### src/rtl/pc_pkg.sv
// Shared op encoding and priority encoder for the PC / return-stack slice.
// Imported by pc_stack and ras_lifo.
package pc_pkg;

    localparam logic [2:0] OP_HOLD = 3'd0;
    localparam logic [2:0] OP_INC  = 3'd1;
    localparam logic [2:0] OP_LOAD = 3'd2;
    localparam logic [2:0] OP_CALL = 3'd3;
    localparam logic [2:0] OP_RET  = 3'd4;

    // ret > call > load > inc > hold
    function automatic logic [2:0] pc_op(
        input logic ret,
        input logic call,
        input logic load,
        input logic inc
    );
        logic [2:0] op;
        op = OP_HOLD;
        priority case (1'b1)
            ret:     op = OP_RET;
            call:    op = OP_CALL;
            load:    op = OP_LOAD;
            inc:     op = OP_INC;
            default: op = OP_HOLD;
        endcase
        return op;
    endfunction

endpackage

### src/rtl/ras_lifo.sv
// Circular return-address LIFO: storage, stack pointer, depth count.
// Ports: clock, reset (async low), push, pop, wdata, rdata, full, empty, depth.
module ras_lifo
    import pc_pkg::*;
#(
    parameter int WIDTH = 16,
    parameter int DEPTH = 8
) (
    input  logic                     clock,
    input  logic                     reset,
    input  logic                     push,
    input  logic                     pop,
    input  logic [WIDTH-1:0]         wdata,
    output logic [WIDTH-1:0]         rdata,
    output logic                     full,
    output logic                     empty,
    output logic [$clog2(DEPTH):0]   depth
);

    localparam int PW = $clog2(DEPTH);
    localparam logic [PW-1:0] SP_ONE  = PW'(1);
    localparam logic [PW:0]   CNT_ONE = (PW+1)'(1);
    localparam logic [PW:0]   CNT_MAX = (PW+1)'(DEPTH);

    logic [WIDTH-1:0] mem [DEPTH];
    logic [PW-1:0]    sp;
    logic [PW:0]      cnt;

    assign full  = (cnt == CNT_MAX);
    assign empty = (cnt == '0);
    assign depth = cnt;
    assign rdata = mem[sp - SP_ONE];

    // A push while full wraps sp onto the oldest entry; count saturates.
    always_ff @(posedge clock or negedge reset) begin
        if (!reset) begin
            sp  <= '0;
            cnt <= '0;
        end else if (push) begin
            sp <= sp + SP_ONE;
            if (!full)
                cnt <= cnt + CNT_ONE;
        end else if (pop && !empty) begin
            sp  <= sp - SP_ONE;
            cnt <= cnt - CNT_ONE;
        end
    end

    // Contents are don't-care after reset, so no reset here.
    always_ff @(posedge clock) begin
        if (push)
            mem[sp] <= wdata;
    end

endmodule

### src/rtl/pc_stack.sv
// Fetch program counter with hardware return-address stack.
// Ports: clock, reset (async low), in, load, inc, call, ret, rel -> out, depth, ovf, unf.
// Optional: define PC_REL_BRANCH_EN for pc-relative load/call targets.
module pc_stack
    import pc_pkg::*;
#(
    parameter int               WIDTH     = 16,
    parameter int               DEPTH     = 8,
    parameter logic [WIDTH-1:0] RESET_VEC = '0
) (
    input  logic                     clock,
    input  logic                     reset,
    input  logic [WIDTH-1:0]         in,
    input  logic                     load,
    input  logic                     inc,
    input  logic                     call,
    input  logic                     ret,
    input  logic                     rel,
    output logic [WIDTH-1:0]         out,
    output logic [$clog2(DEPTH):0]   depth,
    output logic                     ovf,
    output logic                     unf
);

    logic [2:0]       op;
    logic [WIDTH-1:0] pc_inc;
    logic [WIDTH-1:0] target;
    logic [WIDTH-1:0] top;
    logic [WIDTH-1:0] pc_next;
    logic             push;
    logic             pop;
    logic             full;
    logic             empty;

    assign op     = pc_op(ret, call, load, inc);
    assign push   = (op == OP_CALL);
    assign pop    = (op == OP_RET);
    assign pc_inc = out + WIDTH'(1);

`ifdef PC_REL_BRANCH_EN
    // in is a two's-complement offset; mod-2^WIDTH add handles the sign.
    assign target = rel ? (out + in) : in;
`else
    logic unused_rel;
    assign unused_rel = rel;
    assign target     = in;
`endif

    ras_lifo #(
        .WIDTH (WIDTH),
        .DEPTH (DEPTH)
    ) u_ras (
        .clock (clock),
        .reset (reset),
        .push  (push),
        .pop   (pop),
        .wdata (pc_inc),
        .rdata (top),
        .full  (full),
        .empty (empty),
        .depth (depth)
    );

    always_comb begin
        pc_next = out;
        case (op)
            OP_INC:  pc_next = pc_inc;
            OP_LOAD: pc_next = target;
            OP_CALL: pc_next = target;
            OP_RET:  if (!empty) pc_next = top;
            default: pc_next = out;
        endcase
    end

    always_ff @(posedge clock or negedge reset) begin
        if (!reset) begin
            out <= RESET_VEC;
            ovf <= 1'b0;
            unf <= 1'b0;
        end else begin
            out <= pc_next;
            if (push && full)
                ovf <= 1'b1;
            if (pop && empty)
                unf <= 1'b1;
        end
    end

endmodule

### config.mk
export PLATFORM = ihp-sg13g2
export DESIGN_NAME = pc_stack
export DESIGN_NICKNAME = d
export VERILOG_FILES = /design/src/rtl/pc_pkg.sv /design/src/rtl/ras_lifo.sv /design/src/rtl/pc_stack.sv
export SDC_FILE = /design/constraint.sdc
export NUM_CORES = 1
export LEC_CHECK = 0
export BUFFER_PORTS_ARGS = -buffer_cell sg13g2_buf_4
export CAP_MARGIN = 20
export CORE_ASPECT_RATIO = 0.75
export CORE_UTILIZATION = 25
export DETAILED_ROUTE_END_ITERATION = 7
export GPL_ROUTABILITY_DRIVEN = 0
export GPL_TIMING_DRIVEN = 0
export PLACE_DENSITY = 0.39
export SYNTH_ARGS = -nofsm -noshare
export SYNTH_HDL_FRONTEND = slang
export SYNTH_HIERARCHICAL = 1
export SYNTH_SLANG_ARGS = --single-unit
### constraint.sdc
create_clock -name clock -period 1.92 [get_ports clock]
set_clock_uncertainty 0.15 [all_clocks]
set_input_delay 0.192 -clock clock [delete_from_list [all_inputs] [get_ports clock]]
set_output_delay 0.192 -clock clock [all_outputs]
set_load 0.02 [all_outputs]
==> results_dict.tcl <==
set metrics [dict create \
    relSlewSlack 0.771 \
    clkPwrFrac 0.239 \
    antenna_cells 0 \
    clock_path_buffers 3 \
    initial_core_util 0.257 \
    finalSetupViolCount 0 \
    final.fill_count 3474 \
    hold_path.class "input pin to register" \
    synth_top_area_cell "dfrbpq_1" \
    pre_cts_ws_ns -0.612 \
    portBuffers 43 \
    wl_per_cell_um 39.4 \
    syn_area_mm2 0.0141 \
    path_cells "dlygate4sd3_1 > buf_4 > nor4_1 > a21o_1 > buf_2 > buf_2 > buf_2 > buf_2 > o21ai_1" \
    grt_max_degree 17 \
    crit_path_max_fanout 8 \
    max_freq_mhz 543 \
    ioPinCount 45 \
    grt_overflow 0 \
    syn2layout_area_growth_pct 27.9 \
    grt_pass1_vias 5961 \
    synth_cell_types 33 \
    maxSlewViolCount 0 \
    dp_hpwl_um 26900 \
    drc 0 \
    via_per_inst 6.11 \
    cts_tree "done" \
    clkLatencyLatePin_ns 0.37 \
    drive_above_1_share 0.189 \
    switching_share 0.246 \
    intPower_mw 11.4 \
    fin_crit_ns 1.84 \
    hold_viol 0 \
    violations "max-fanout violations" \
    combPwrFrac 0.310 \
    via_count 5454 \
    dominantRegCellSynth "dfrbpq_1" \
    cts_sinks 153 \
    die_w_um 309 \
    powerDensity_mw_per_mm2 843 \
    drtAntennaViolNets 0 \
    synth_most_common_cell "dfrbpq_1" \
    synth_top_area_frac 0.533 \
    die_area_mm2 0.0742 \
    worst_slew_pin_slew_ns 0.573 \
    drv_fanout 1 \
    synth_seq_cells 153 \
    ctsHtreeMaxLevel 5 \
    synthCells 605 \
    layout.nets 911 \
    worstPathArrival_ns 1.93 \
    synth_commonest_cells "153 x dfrbpq_1, 147 x mux2_1, 28 x mux4_1" \
    max-vdd-ir-drop_v 0.00940 \
    p_sw_mw 3.73 \
    holdWs_ns 0.0554 \
    cpMostUsedCell "buf_2" \
    synthTopCellsByArea "dfrbpq_1 53%, mux2_1 19%, mux4_1 7.6%" \
    grt_pass1_wl_um 50300 \
    dieHeight_um 240 \
    cts_buffers 49 \
    crit_path_end_kind "register" \
    worstPathRequired_ns 2.01 \
    ys_warn_count 4 \
    status "finished with violations" \
    cpMaxStageDelayCell "dlygate4sd3_1" \
    fp.coreArea_mm2 0.0547 \
    synth.yosys.seq_area_share 0.533 \
    routed_wl_um 35100 \
    drt_iter0_drc 176 \
    track_usage 0.0628 \
    worst-setup-path-type "input pin to register" \
    worst_setup_path_start_kind "input pin" \
    worst-path-buf-inv 6 \
    max_stage_delay_ns 0.37 \
    syn_area_per_cell_um2 23.2 \
    drtPass1Iterations 4 \
    seqPwrFrac 0.451 \
    cts.clk_slew.worst_paths_ns 0.03 \
    cts_root_buffer "buf_8" \
    antenna_found_initial 0 \
    fin_crit_sh 0.959 \
    power.leakage_nw 2420 \
    setup_slack_ns 0.0790 \
    cpLargestDelayFamily "buffers and inverters" \
    rows 53 \
    tapCellCount 0 \
    cap_violations 0 \
]
logic make-up (layout without fill, tap and decap cells):
family | Yosys count | count (layout) | share of synthesized area
muxes | 175 | 175 | 0.266
DFF | 153 | 153 | 0.533
and+or+nand+nor | 115 | 115 | 0.0746
AOI/OAI and AO/OA | 71 | 71 | 0.0538
buffers and inverters | 68 | 229 | 0.0498
xor gates and xnor gates | 22 | 22 | 0.0227
other | 1 | 128 | 0.000516
metrics by stage:
stage / power (mW) / std cells / TNS, ns / cell area (µm²) / util
2_1_floorplan: 9.84 / 732 / 0 / 15000 / -
3_5_place_dp: 11.4 / 813 / -38.03 / 15900 / 0.290
3_3_place_gp: 11.2 / 775 / -0.0793 / 15600 / 0.285
6_report: 15.2 / 893 / 0 / 18000 / 0.329
4_1_cts: 15.3 / 891 / 0 / 17900 / 0.327
5_1_grt: 15.9 / 893 / -0.00154 / 18000 / 0.329
what timing repair did:
item | CTS | global route
cloned | 0 | 0
endpoints found under the hold margin | 17 | 0
resized for setup | 44 | 14
setup buffers | 6 | 2
setup endpoints to repair | 91 | 86
hold buffers | 16 | 0
pin swaps | 6 | 2
path summary, 6_finish.rpt:
check | cells past startpoint | end | slack [ns] | start
hold reg to reg | 1 | ovf | 0.14 | ovf
setup / recovery | 9 | out[0] | 0.08 | call
min in group asynchronous | 2 | out[8] | 0.11 | reset
setup reg to reg | 13 | out[12] | 0.10 | u_ras/sp[1]
hold / removal | 5 | out[2] | 0.06 | in[2]
max in group asynchronous | 3 | out[3] | 1.13 | reset
metal layers:
metal | vias to the layer above | share of wire | wire length, µm | track usage
Metal1 | 2780 | - | - | -
Metal2 | 2595 | 0.46 | 16200 | 0.131
Metal3 | 77 | 0.52 | 18400 | 0.120
Metal4 | 2 | 0.014 | 508 | 0
Metal5 | - | 0.00080 | 28 | 0
state kept, by name, indices dropped and copies added (netlist names):
signal and cells:
unf 1, ovf 1, u_ras/depth 4, out 16
u_ras/sp 3, u_ras/mem 128
placed cells by master (no fill, tap or decap), types with 11 or more instances in the layout:
cell             n
nand2_1         24
buf_4           61
mux2_1         146
a21oi_1         15
buf_1           37
o21ai_1         27
nand3_1         11
tiehi          128
inv_1           15
a221oi_1        12
nor3_1          12
buf_16          16
xnor2_1         14
nor2_1          17
nand2b_1        14
buf_8           48
buf_2           36
dfrbpq_1       153
mux4_1          28
dlygate4sd3_1   16
power by group through the flow:
| stage | combinational, mW | clock [mW] | sequential (mW) |
|---|---|---|---|
| floorplan | 3.06 | 0 | 6.78 |
| global placement | 4.32 | 0 | 6.87 |
| detailed placement | 4.50 | 0 | 6.89 |
| CTS | 4.73 | 3.68 | 6.85 |
| global route | 5.11 | 3.83 | 6.96 |
| finish | 4.70 | 3.62 | 6.84 |
final cells by class:
| cell class | count | area [µm²] | share of cell area |
|---|---|---|---|
| Multi-Input combinational cell | 383 | 5880 | 0.327 |
| Clock buffer | 49 | 1500 | 0.0836 |
| Timing Repair Buffer | 105 | 1410 | 0.0784 |
| Buffer | 60 | 686 | 0.0381 |
| Tie cell | 128 | 929 | 0.0516 |
| Clock inverter | 7 | 38.1 | 0.00212 |
| Inverter | 8 | 43.5 | 0.00242 |
| Sequential cell | 153 | 7500 | 0.417 |
worst register-to-register path, delay by kind of cell, from the launching register on:
kind	cells	stage delay, ns
buffers and inverters	5	0.50
multiplexers	1	0.20
AND/OR/NAND/NOR	4	0.33
flip-flops	1	0.18
AO/OA/AOI/OAI	2	0.26
XOR/XNOR	1	0.10
Power figures use the tool's default switching activity.
